`config.mk`:
```
export PLATFORM = ihp-sg13g2
export DESIGN_NAME = uart_rx_flat
export DESIGN_NICKNAME = d
export VERILOG_FILES = /design/src/rtl/uart_pkg.sv /design/src/rtl/uart_rx_if.sv /design/src/rtl/uart_fifo.sv /design/src/rtl/uart_rx.sv /design/src/flat_wrapper.sv
export SDC_FILE = /design/constraint.sdc
export NUM_CORES = 1
export LEC_CHECK = 0
export BUFFER_PORTS_ARGS = -buffer_cell sg13g2_buf_4
export CAP_MARGIN = 15
export CORE_MARGIN = 20
export CORE_UTILIZATION = 56
export CTS_CLUSTER_DIAMETER = 50
export DETAILED_ROUTE_END_ITERATION = 10
export PLACE_DENSITY = 0.76
export SETUP_SLACK_MARGIN = 0.5
export SLEW_MARGIN = 20
export SYNTH_ARGS = -nofsm -noshare
export SYNTH_HDL_FRONTEND = slang
export SYNTH_HIERARCHICAL = 1
export SYNTH_SLANG_ARGS = --single-unit
export TNS_END_PERCENT = 10
```
`constraint.sdc`:
```
create_clock -name clk -period 2.3 [get_ports clk]
set_clock_uncertainty 0.05 [all_clocks]
set_input_delay 0.46 -clock clk [delete_from_list [all_inputs] [get_ports clk]]
set_output_delay 0.46 -clock clk [all_outputs]
set_load 0.01 [all_outputs]
```
`src/rtl/uart_pkg.sv`:
```
// uart_pkg: frame constants and receiver FSM states shared by the RX and TX UARTs
package uart_pkg;
  typedef enum logic [2:0] {IDLE, START, DATA, PARITY, STOP} uart_state_t;
  localparam logic START_BIT = 1'b0;
  localparam logic STOP_BIT = 1'b1;
endpackage

```
`src/rtl/uart_rx_if.sv`:
```
// uart_rx_if: CPU-side pop port and status flags of the RX UART
interface uart_rx_if;
  logic re;
  logic [31:0] rdata;
  logic empty;
  logic full;
  logic frame_err;
  logic overrun;
  modport master(output re, input rdata, empty, full, frame_err, overrun);
  modport slave(input re, output rdata, empty, full, frame_err, overrun);
endinterface

```
`src/rtl/uart_fifo.sv`:
```
// uart_fifo: first-word-fall-through FIFO with wrap-bit pointers, shared by RX and TX UARTs
module uart_fifo #(
  parameter int DEPTH = 16,
  parameter int WIDTH = 8
) (
  input  logic             clk,
  input  logic             rst,
  input  logic             we,
  input  logic             re,
  input  logic [WIDTH-1:0] wdata,
  output logic [WIDTH-1:0] rdata,
  output logic             empty,
  output logic             full
);
  localparam int PTR_WIDTH = $clog2(DEPTH);
  logic [PTR_WIDTH:0] wp, rp;
  logic [WIDTH-1:0] mem [DEPTH];
  assign empty = wp == rp;
  assign full = wp == {~rp[PTR_WIDTH], rp[PTR_WIDTH-1:0]};
  assign rdata = empty ? '0 : mem[rp[PTR_WIDTH-1:0]];
  always_ff @(posedge clk) begin
    if (rst) begin
      wp <= '0;
      rp <= '0;
    end else begin
      if (we && !full) begin
        mem[wp[PTR_WIDTH-1:0]] <= wdata;
        wp <= wp + 1'b1;
      end
      if (re && !empty) rp <= rp + 1'b1;
    end
  end
endmodule

```
`src/rtl/uart_rx.sv`:
```
// uart_rx: serial receiver feeding a FWFT byte FIFO; 8N1 by default, 8E1 when UART_RX_PARITY_EN is defined
module uart_rx import uart_pkg::*; #(
  parameter int DEPTH = 16,
  parameter int UART_BAUD_DIV = 217,
  parameter int WIDTH = 8
) (
  input logic clk,
  input logic rst,
  input logic rx,
  uart_rx_if.slave bus
);
  localparam int BW = $clog2(UART_BAUD_DIV);
  localparam int CW = $clog2(WIDTH + 1);
  uart_state_t state;
  logic rx_m, rx_s, push, full, frame_err, overrun, bit_end, stop_ok;
  logic [BW-1:0] bcnt;
  logic [CW-1:0] nbits;
  logic [WIDTH-1:0] shift, wbyte, head;
`ifdef UART_RX_PARITY_EN
  localparam uart_state_t AFTER_DATA = PARITY;
  logic perr;
  assign stop_ok = rx_s == STOP_BIT && !perr;
`else
  localparam uart_state_t AFTER_DATA = STOP;
  assign stop_ok = rx_s == STOP_BIT;
`endif
  assign bit_end = bcnt == BW'(UART_BAUD_DIV - 1);
  always_ff @(posedge clk) begin
    if (rst) begin
      {rx_s, rx_m} <= 2'b11;
      state <= IDLE;
      bcnt <= '0;
      nbits <= '0;
      shift <= '0;
      wbyte <= '0;
      push <= 1'b0;
      frame_err <= 1'b0;
      overrun <= 1'b0;
`ifdef UART_RX_PARITY_EN
      perr <= 1'b0;
`endif
    end else begin
      {rx_s, rx_m} <= {rx_m, rx};
      bcnt <= bcnt + 1'b1;
      push <= 1'b0;
      frame_err <= 1'b0;
      overrun <= push && full;
      case (state)
        IDLE: if (rx_s == START_BIT) begin
          state <= START;
          bcnt <= '0;
        end
        START: if (bcnt == BW'(UART_BAUD_DIV / 2 - 1)) begin
          state <= rx_s == START_BIT ? DATA : IDLE;
          bcnt <= '0;
          nbits <= '0;
        end
        DATA: if (bit_end) begin
          shift <= {rx_s, shift[WIDTH-1:1]};
          nbits <= nbits + 1'b1;
          bcnt <= '0;
          if (nbits == CW'(WIDTH - 1)) state <= AFTER_DATA;
        end
`ifdef UART_RX_PARITY_EN
        PARITY: if (bit_end) begin
          perr <= rx_s != ^shift;
          state <= STOP;
          bcnt <= '0;
        end
`endif
        STOP: if (bit_end) begin
          push <= stop_ok;
          wbyte <= shift;
          frame_err <= !stop_ok;
          state <= IDLE;
          bcnt <= '0;
        end
        default: state <= IDLE;
      endcase
    end
  end
  uart_fifo #(.DEPTH(DEPTH), .WIDTH(WIDTH)) fifo (
    .clk(clk),
    .rst(rst),
    .we(push),
    .re(bus.re),
    .wdata(wbyte),
    .rdata(head),
    .empty(bus.empty),
    .full(full)
  );
  assign bus.full = full;
  assign bus.rdata = {{(32 - WIDTH){1'b0}}, head};
  assign bus.frame_err = frame_err;
  assign bus.overrun = overrun;
endmodule

```
`src/flat_wrapper.sv`:
```
// flat-port wrapper written by rule: the top's interface ports become plain ports
module uart_rx_flat import uart_pkg::*;
#(
  parameter int DEPTH = 16,
  parameter int UART_BAUD_DIV = 217,
  parameter int WIDTH = 8
)
  (clk, rst, rx, bus_re, bus_rdata, bus_empty, bus_full, bus_frame_err, bus_overrun);
  uart_rx_if bus_i ();
  input logic clk;
  input logic rst;
  input logic rx;
  input wire logic [$bits(bus_i.re)-1:0] bus_re;
  output wire logic [$bits(bus_i.rdata)-1:0] bus_rdata;
  output wire logic [$bits(bus_i.empty)-1:0] bus_empty;
  output wire logic [$bits(bus_i.full)-1:0] bus_full;
  output wire logic [$bits(bus_i.frame_err)-1:0] bus_frame_err;
  output wire logic [$bits(bus_i.overrun)-1:0] bus_overrun;
  assign bus_i.re = bus_re;
  assign bus_rdata = bus_i.rdata;
  assign bus_empty = bus_i.empty;
  assign bus_full = bus_i.full;
  assign bus_frame_err = bus_i.frame_err;
  assign bus_overrun = bus_i.overrun;
  uart_rx #(.DEPTH(DEPTH), .UART_BAUD_DIV(UART_BAUD_DIV), .WIDTH(WIDTH)) u_core (.clk(clk), .rst(rst), .rx(rx), .bus(bus_i));
endmodule
```
==> impl_metrics.env, run 1 <==
export IMPL_status="finished with violations"
export IMPL_violations="max-fanout violations"
export IMPL_drive_gt1_share_pct=12.2
export IMPL_total_clock_buffers_created_by_cts=49
export IMPL_tapCellCount=0
export IMPL_leak_pwr_nw=712
export IMPL_drt_vias_per_instance=5.96
export IMPL_die_area_um2=43900
export IMPL_grt_max_degree=17
export IMPL_place_port_buffers=15
export IMPL_grt_first_pass_wirelength_um=40400
export IMPL_drt_wirelength_per_cell_um=27.1
export IMPL_drcViolationCount=0
export IMPL_routed_wl_um=25600
export IMPL_syn_area_um2=16100
export IMPL_commonest_non_fill_non_tap_cell_in_the_layout="sg13g2_tiehi"
export IMPL_crit_arrival_ns=1.41
export IMPL_post_route_min_period_ns=1.92
export IMPL_critical_path_class="reg2out"
export IMPL_wl_metal3_um=10500
export IMPL_vias=5640
export IMPL_holdCritPathClass="in2reg"
export IMPL_initial_antenna_violation_count=0
export IMPL_synth_seq_cells=178
export IMPL_rrSetupSlack_ns=0.42
export IMPL_timing_critical_path_fanout_max=7
export IMPL_setup_tns_final_ns=0
export IMPL_timing_fmax_mhz=522
export IMPL_worst_hold_startpoint="rx"
export IMPL_ctsLongestPathBuffers=3
export IMPL_synth_warning_count=5
export IMPL_tightestPinTransition_ns=0.771
export IMPL_cp_data_required_time_ns=1.79
export IMPL_post_route_period_util_pct=83.4
export IMPL_dp_final_hpwl_um=18500
export IMPL_cp_start_kind="flip-flop"
export IMPL_ys_dominant_reg_cell="sg13g2_dfrbpq_1"
export IMPL_first_global_vias=5915
export IMPL_core_region_area_um2=28100
export IMPL_detail_route_antenna_nets=0
export IMPL_fillCellCount=1213
export IMPL_timing_rr_start="u_core/fifo/rp[0]"
export IMPL_row_count=44
export IMPL_clockRootBuffer="sg13g2_buf_8"
export IMPL_critical_path_endpoint_type="primary output"
export IMPL_top_level_ports=40
export IMPL_antenna_cells=0
export IMPL_final_nets=938
export IMPL_drt_iter0_drc=363
export IMPL_mostFrequentLayoutCells="sg13g2_tiehi, sg13g2_dfrbpq_1, sg13g2_mux2_1, sg13g2_buf_1, sg13g2_buf_8"
export IMPL_tritoncts_clock_tree="built"
export IMPL_post_synth_num_cell_types=39
export IMPL_drt_metal2_wl_um=14200
export IMPL_final_core_util_pct=67.3
export IMPL_whs_path_depth=2
export IMPL_setup_viol=0
export IMPL_place_gp_congestion=0.498
export IMPL_synthDominantAreaCellType="sg13g2_dfrbpq_1"
export IMPL_cts_num_sinks=178
export IMPL_reg2reg_depth=8
export IMPL_h_tree_depth=5
export IMPL_grt_setup_unrepaired="yes"
export IMPL_wl_metal4_um=882
export IMPL_seq_area_frac_synth_pct=54.2
export IMPL_dr_pass1_iters=5
export IMPL_synth_area_per_inst_um2=23.5
export IMPL_floorplan_initialDensity_pct=57.3
export IMPL_vdd_ir_drop_max_uv=6480
export IMPL_yosys_top_cells_area="sg13g2_dfrbpq_1, sg13g2_mux2_1, sg13g2_mux4_1, sg13g2_buf_8, sg13g2_a21oi_1"
export IMPL_grt_overflow_total=0
export IMPL_final_hold_violation_count=0
export IMPL_drv_fanout=1
export IMPL_timing_rr_end="u_core/fifo/mem[8][1]"
export IMPL_track_usage_pct=7.87
export IMPL_netlist_instances=685
export IMPL_final_max_slew_violation_count=0
export IMPL_cts_clk_slew_worst_paths_ns=0.03
export IMPL_area_delta_synth_final_pct=17.6
export IMPL_drv_cap=0
export IMPL_powerDensity_nw_per_um2=390
export IMPL_later_pin_clock_latency_in_the_skew_report_ns=0.37
export IMPL_die_height_um=210
export IMPL_slew_limit_headroom_pct=69.2
export IMPL_netlist_area_leader_share_pct=54.2
export IMPL_die_width_um=210
export IMPL_min_delay_worst_endpoint="u_core/rx_m"
-- worst max-delay path, stage by stage (launching register included) --
cell	delay [ns]
sg13g2_dfrbpq_2	0.24
sg13g2_buf_4	0.15
sg13g2_mux2_1	0.11
sg13g2_a221oi_1	0.07
sg13g2_a21o_1	0.12
sg13g2_a221oi_1	0.19
sg13g2_buf_4	0.16
-- worst max path at each step --
stage | startpoint | endpoint | slack (ns)
floorplan | flip-flop | bus_rdata[1] | 0.79
global placement | u_core/fifo/wp[0] | u_core/fifo/mem[11][6] | 0.46
detailed placement | u_core/fifo/wp[0] | u_core/fifo/mem[11][0] | 0.39
finish | flip-flop | bus_rdata[0] | 0.38
global route | flip-flop | bus_rdata[0] | 0.30
CTS | flip-flop | bus_rdata[0] | 0.35
-- metal layers --
metal   share of wire (%)  up-vias  global-route usage, %
Metal5                  0        -                      0
Metal4                3.4        0                  0.141
Metal3                 41      136                   11.6
Metal2                 56     2611                   20.8
Metal1                  -     2893                      -
-- cells by family after synthesis --
| family | share of synthesized area, % |
|---|---|
| buf+inv | 8.05 |
| compound gates | 4.21 |
| other cells | 0.135 |
| simple gates | 9.37 |
| flops | 54.2 |
| xor+xnor | 1.26 |
| mux | 22.8 |
-- cells in the mapped netlist (all sizes together) (6+ instances only) --
library cell / instances
a22oi: 14
buf: 80
dfrbpq: 178
nor2: 20
mux2: 137
nor3: 6
a21oi: 39
mux4: 31
nor2b: 13
nand2: 36
nand2b: 19
o21ai: 13
and2: 10
xor2: 8
dlygate4sd2: 8
nand3: 14
inv: 7
xnor2: 6
nor4: 9
or3: 6
nand4: 10
-- metrics by stage --
step	area [µm²]	cells	setup slack (ns)	power (W)	hold slack (ns)
after CTS	18800	940	0.355	0.00739	0.196
final	18900	946	0.383	0.00738	0.214
after global placement	16900	860	0.457	0.00431	0.220
after floorplan	17500	884	0.788	0.00431	0.216
after global routing	18900	946	0.297	0.00756	0.184
after detailed placement	16900	860	0.390	0.00431	0.229
-- registers in the layout, summed over array words and instances (netlist names), named ones only --
register	count
u_core/bus.frame_err	1
u_core/bcnt	8
u_core/rx_m	1
u_core/push	1
u_core/fifo/mem	128
u_core/shift	8
u_core/fifo/rp	5
u_core/fifo/wp	5
u_core/rx_s	1
u_core/wbyte	8
u_core/bus.overrun	1
u_core/state	3
u_core/nbits	4
-- power breakdown --
part,switching (W),internal (W)
Sequential,0.00000409,0.00420
Clock,0.00101,0.00208
Combinational,0.0000665,0.0000162
-- layout make-up --
| cell class | count | area (µm²) | share of cell area, % |
|---|---|---|---|
| multi-input combinational | 409 | 6080 | 32.1 |
| inverter | 7 | 50.8 | 0.268 |
| tie | 202 | 1470 | 7.75 |
| clock inverter | 14 | 76.2 | 0.403 |
| clock buffer | 49 | 1500 | 7.95 |
| timing repair buffer | 87 | 1010 | 5.34 |
| sequential | 178 | 8740 | 46.2 |
-- timing repair --
| item | 4_1_cts | 5_1_grt |
|---|---|---|
| gates resized for setup | 35 | 3 |
| hold buffers | 0 | 0 |
| setup buffers | 17 | 6 |
| pin swaps | 7 | 2 |
| endpoints found under the setup margin | 46 | 95 |
Note: power is estimated with default switching activity, not from simulation.
==> run 2: changes to the inputs <==
- CORE_UTILIZATION: 56 -> 55
- PLACE_DENSITY: 0.76 -> 0.78
- clock period: 2.3 -> 1.7 ns (I/O delays scaled with it)
==> impl_metrics.env, run 2 (synthesized netlist as in run 1, its figures left out) <==
export IMPL_final_setup_worst_slack_ns=-0.0705
export IMPL_dp_final_hpwl_um=19200
export IMPL_drv_fanout=1
export IMPL_grt_first_pass_wirelength_um=43600
export IMPL_grt_metal4_usage_pct=0.0198
export IMPL_clockRootBuffer="sg13g2_buf_8"
export IMPL_crit_arrival_ns=1.38
export IMPL_tightestPinTransition_ns=0.425
export IMPL_ctsLongestPathBuffers=3
export IMPL_floorplan_initialDensity_pct=56.6
export IMPL_fillCellCount=1153
export IMPL_vias=5692
export IMPL_series_of_cell_instances_along_the_critical_path="buf_8 -> buf_4 -> mux4_1 -> a22oi_1 -> a21oi_2 -> buf_4"
export IMPL_cp_start_kind="flip-flop"
export IMPL_detail_route_antenna_nets=0
export IMPL_antenna_cells=0
export IMPL_grt_overflow_total=0
export IMPL_violations="max-fanout violations, negative setup slack"
export IMPL_powerDensity_nw_per_um2=503
export IMPL_final_hold_violation_count=0
export IMPL_cpMostUsedCell="sg13g2_buf_4"
export IMPL_drive_gt1_share_pct=21.4
export IMPL_holdCritPathClass="in2reg"
export IMPL_vdd_ir_drop_max_uv=4070
export IMPL_row_count=44
export IMPL_total_clock_buffers_created_by_cts=49
export IMPL_top_level_ports=40
export IMPL_sequential_cell_area_um2=8760
export IMPL_grt_setup_unrepaired="yes"
export IMPL_drt_iter0_drc=277
export IMPL_core_region_area_um2=28400
export IMPL_cts_num_sinks=178
export IMPL_psw_w=0.00146
export IMPL_drv_cap=0
export IMPL_drt_wirelength_per_cell_um=28.7
export IMPL_later_pin_clock_latency_in_the_skew_report_ns=0.37
export IMPL_multi_input_comb_area_um2=6310
export IMPL_critical_path_endpoint_type="primary output"
export IMPL_post_route_period_util_pct=104
export IMPL_setup_viol=8
export IMPL_power_switching_fraction_pct=14.6
export IMPL_first_global_vias=6174
export IMPL_slew_limit_headroom_pct=83.0
export IMPL_cts_clk_slew_worst_paths_ns=0.03
export IMPL_combinationalPowerShare_pct=1.2
export IMPL_final_core_util_pct=69.8
export IMPL_tritoncts_clock_tree="built"
export IMPL_place_port_buffers=15
export IMPL_die_area_um2=44500
export IMPL_drt_vias_per_instance=5.86
export IMPL_final_nets=963
export IMPL_critical_path_buf_inv_count=3
export IMPL_h_tree_depth=5
export IMPL_report_power_total_w=0.00998
export IMPL_area_delta_synth_final_pct=23.3
export IMPL_cp_data_required_time_ns=1.31
export IMPL_critical_path_class="reg2out"
export IMPL_mostFrequentLayoutCells="sg13g2_tiehi, sg13g2_dfrbpq_1, sg13g2_mux2_1, sg13g2_buf_8, sg13g2_buf_1"
export IMPL_power_internal_w=0.00852
export IMPL_drcViolationCount=0
export IMPL_die_height_um=211
export IMPL_globalRoutemetal3Util_pct=12.4
export IMPL_routed_wl_um=27900
export IMPL_track_usage_pct=8.51
export IMPL_critical_path_slowest_cell="sg13g2_mux4_1"
export IMPL_max_reg_flops=128
export IMPL_final_max_slew_violation_count=0
export IMPL_post_place_ws_ns=-0.0219
export IMPL_gr_max_usage_layer="Metal2"
export IMPL_fraction_of_power_consumed_by_the_clock_network_pct=41.8
export IMPL_die_width_um=211
export IMPL_tapCellCount=0
export IMPL_cpLargestDelayFamily="buffers and inverters"
export IMPL_rrSetupSlack_ns=0.10
export IMPL_status="finished with violations"
export IMPL_initial_antenna_violation_count=0
export IMPL_timing_critical_path_fanout_max=5
export IMPL_critPathMaxStageDelay_ns=0.27
export IMPL_post_route_min_period_ns=1.77
export IMPL_timing_fmax_mhz=565
export IMPL_place_gp_congestion=0.484
export IMPL_power_sequential_fraction_pct=57.0
export IMPL_commonest_non_fill_non_tap_cell_in_the_layout="sg13g2_tiehi"
export IMPL_grt_max_degree=17
export IMPL_dr_pass1_iters=4
export IMPL_globalRoutemetal2Util_pct=22.8
export IMPL_leak_pwr_nw=700
run 2: cell count changes in the layout (fill, tap and decap cells not counted), moves of 8 or more:
cell / change
sg13g2_a21oi_2: +23
sg13g2_nand2_1: -16
sg13g2_buf_2: +8
sg13g2_dfrbpq_2: +11
sg13g2_buf_8: +14
sg13g2_nand2_2: +16
sg13g2_a21oi_1: -23
sg13g2_dfrbpq_1: -11
run 2: worst reg2reg max path: cells and delay by family, from the launching register on:
family,cells,stage delay (ns)
xor+xnor,1,0.12
buf+inv,4,0.40
mux,1,0.21
flops,1,0.22
simple gates,3,0.50
run 2: worst paths after layout:
path                                        start                     end  cells after the start
worst max register to register  u_core/fifo/wp[3]  u_core/fifo/mem[14][2]                      9
worst min-delay path                           rx             u_core/rx_m                      2
worst min register to register        u_core/rx_m             u_core/rx_s                      1
worst max-delay path                    flip-flop            bus_rdata[3]                      6
run 2: metrics by stage:
| stage | setup TNS [ns] | hold slack, ns | std cells | cell area, µm² |
|---|---|---|---|---|
| 2_1_floorplan | 0 | 0.216 | 884 | 17700 |
| 3_3_place_gp | 0 | 0.222 | 879 | 17100 |
| 3_5_place_dp | -0.141 | 0.220 | 879 | 17100 |
| 4_1_cts | -0.490 | 0.0741 | 964 | 19600 |
| 5_1_grt | -1.15 | 0.0666 | 971 | 19800 |
| 6_report | -0.350 | 0.0964 | 971 | 19800 |
run 2: layer usage:
metal / up-vias / share of wire (%) / wire length, µm
Metal3: 101 / 40 / 11100
Metal5: - / 0 / 0
Metal2: 2644 / 58 / 16100
Metal1: 2947 / - / -
Metal4: 0 / 2.6 / 713
run 2: cell type report:
cell class	count	share of cell area (%)
clock inverters	14	0.384
clock buffers	49	7.58
inverters	7	0.265
repair buffers	112	8.42
flip-flops and latches	178	44.1
multi-input cells	409	31.8
tie cells	202	7.39
run 2: timing repair:
item                       CTS  global route
setup endpoints to repair  172           179
gates resized for setup    118            33
hold buffers                 0             0
pin swaps                   54            56
setup buffers               22             7
run 2: power by group through the flow:
stage / combinational, W / clock (W) / sequential [W]
3_3_place_gp: 0.0000949 / 0 / 0.00573
6_report: 0.000119 / 0.00417 / 0.00569
3_5_place_dp: 0.0000978 / 0 / 0.00573
5_1_grt: 0.000137 / 0.00439 / 0.00569
2_1_floorplan: 0.000102 / 0 / 0.00573
4_1_cts: 0.0000999 / 0.00420 / 0.00569
==> run 3: changes to the inputs <==
- CORE_UTILIZATION: 55 -> 56
- CTS_BUF_LIST: not set -> sg13g2_buf_4
- PLACE_DENSITY: 0.78 -> 0.79
==> impl_metrics.env, run 3 (synthesized netlist as in run 1, its figures left out) <==
export IMPL_cpLargestDelayFamily="simple AND/OR/NAND/NOR gates"
export IMPL_drt_iter0_drc=238
export IMPL_min_delay_worst_endpoint="u_core/bcnt[6]"
export IMPL_report_power_total_w=0.00790
export IMPL_timing_rr_end="u_core/fifo/mem[8][2]"
export IMPL_whs_path_depth=2
export IMPL_path_depth=6
export IMPL_powerDensity_nw_per_um2=421
export IMPL_instances_no_fill=964
export IMPL_row_count=44
export IMPL_post_route_period_util_pct=106
export IMPL_placed_area_um2=17100
export IMPL_cts_num_sinks=178
export IMPL_series_of_cell_instances_along_the_critical_path="xor2_1 -> nor4_2 -> and2_2 -> buf_8 -> a221oi_1 -> buf_4"
export IMPL_globalRoutemetal3Util_pct=11.8
export IMPL_antenna_cells=0
export IMPL_die_height_um=210
export IMPL_critical_path_buf_inv_count=2
export IMPL_track_usage_pct=7.85
export IMPL_mostFrequentLayoutCells="sg13g2_tiehi, sg13g2_dfrbpq_1, sg13g2_mux2_1, sg13g2_buf_4, sg13g2_buf_1"
export IMPL_drive_gt1_share_pct=20.4
export IMPL_drt_vias_per_instance=5.83
export IMPL_place_gp_congestion=0.490
export IMPL_timing_rr_start="u_core/fifo/wp[0]"
export IMPL_post_route_min_period_ns=1.80
export IMPL_tritoncts_clock_tree="built"
export IMPL_leak_pwr_nw=707
export IMPL_detail_route_antenna_nets=0
export IMPL_tightestPinTransition_ns=0.373
export IMPL_later_pin_clock_latency_in_the_skew_report_ns=0.40
export IMPL_critical_path_endpoint_type="primary output"
export IMPL_reg2reg_depth=9
export IMPL_drcViolationCount=0
export IMPL_crit_arrival_ns=1.41
export IMPL_clockRootBuffer="sg13g2_buf_4"
export IMPL_dp_final_hpwl_um=18700
export IMPL_worst_hold_startpoint="rst"
export IMPL_commonest_non_fill_non_tap_cell_in_the_layout="sg13g2_tiehi"
export IMPL_violations="max-fanout violations, negative setup slack"
export IMPL_dpl_cell_count=874
export IMPL_vias=5621
export IMPL_drt_metal2_wl_um=14800
export IMPL_slew_limit_headroom_pct=85.1
export IMPL_drv_fanout=1
export IMPL_setup_viol=10
export IMPL_status="finished with violations"
export IMPL_grt_overflow_total=0
export IMPL_gr_max_usage_layer="Metal2"
export IMPL_cts_hold_repair_buffers=0
export IMPL_place_port_buffers=15
export IMPL_grt_metal4_usage_pct=0.281
export IMPL_top_level_ports=40
export IMPL_final_cell_area_um2=18800
export IMPL_critPathMaxStageDelay_ns=0.22
export IMPL_routed_wl_um=26200
export IMPL_tapCellCount=0
export IMPL_cp_data_required_time_ns=1.31
export IMPL_cp_start_kind="flip-flop"
export IMPL_critical_path_slowest_cell="sg13g2_dfrbpq_2"
export IMPL_dr_pass1_iters=5
export IMPL_fillCellCount=1213
export IMPL_core_region_area_um2=28100
export IMPL_final_max_slew_violation_count=0
export IMPL_whs_ns=0.0710
export IMPL_drt_wirelength_per_cell_um=27.2
export IMPL_initial_antenna_violation_count=0
export IMPL_holdCritPathClass="in2reg"
export IMPL_floorplan_initialDensity_pct=57.3
export IMPL_globalRoutemetal2Util_pct=20.2
export IMPL_rrSetupSlack_ns=0.16
export IMPL_first_global_vias=6017
export IMPL_area_delta_synth_final_pct=16.8
export IMPL_critical_path_class="reg2out"
export IMPL_die_area_um2=43900
export IMPL_final_setup_worst_slack_ns=-0.0973
export IMPL_wl_metal4_um=761
export IMPL_drv_cap=0
export IMPL_grt_max_degree=17
export IMPL_die_width_um=210
export IMPL_final_hold_violation_count=0
export IMPL_grt_setup_unrepaired="yes"
export IMPL_wl_metal3_um=10600
export IMPL_final_nets=956
export IMPL_timing_critical_path_fanout_max=8
export IMPL_total_clock_buffers_created_by_cts=49
export IMPL_h_tree_depth=5
export IMPL_vdd_ir_drop_max_uv=4760
export IMPL_grt_first_pass_wirelength_um=40500
export IMPL_cts_clk_slew_worst_paths_ns=0.05
export IMPL_max_reg_flops=128
export IMPL_timing_fmax_mhz=556
export IMPL_ctsLongestPathBuffers=3
[run 3: layer usage]
| metal | share of wire, % | vias up |
|---|---|---|
| Metal1 | - | 2923 |
| Metal3 | 41 | 115 |
| Metal4 | 2.9 | 0 |
| Metal5 | 0 | - |
| Metal2 | 57 | 2583 |
[run 3: where the power goes]
| part | total (W) | internal (W) | switching (W) |
|---|---|---|---|
| registers | 0.00566 | 0.00566 | 0.00000722 |
| logic | 0.000119 | 0.0000259 | 0.0000932 |
| clock network | 0.00212 | 0.00108 | 0.00104 |
[run 3: worst max path at each step]
stage,from,endpoint,slack (ns)
floorplan,u_core/fifo/wp[1],bus_rdata[0],0.44
global placement,flip-flop,bus_rdata[1],0.08
detailed placement,flip-flop,bus_rdata[1],0.1
CTS,flip-flop,bus_rdata[1],-0.15
global route,flip-flop,bus_rdata[0],-0.24
finish,u_core/fifo/wp[0],bus_rdata[0],-0.1
[run 3: timing repair]
action | 4_1_cts | 5_1_grt
setup buffers | 14 | 13
gates resized for setup | 87 | 48
endpoints found under the setup margin | 171 | 181
pin swaps | 40 | 43
gates cloned | 0 | 0
[run 3: final cells by class]
| class | count | area [µm²] | area share, % |
|---|---|---|---|
| inverters | 7 | 50.8 | 0.270 |
| multi-input cells | 409 | 6320 | 33.6 |
| clock buffers | 49 | 711 | 3.78 |
| repair buffers | 105 | 1420 | 7.53 |
| clock inverters | 14 | 76.2 | 0.405 |
| tie cells | 202 | 1470 | 7.80 |
| flip-flops and latches | 178 | 8760 | 46.6 |
[run 3: through the flow]
stage / setup TNS (ns) / setup slack (ns) / utilization (%)
6_report: -0.764 / -0.0973 / 66.9
5_1_grt: -1.82 / -0.242 / 66.9
4_1_cts: -1.13 / -0.152 / 65.5
3_5_place_dp: 0 / 0.0959 / 60.8
3_3_place_gp: 0 / 0.0845 / 60.8
2_1_floorplan: 0 / 0.438 / -
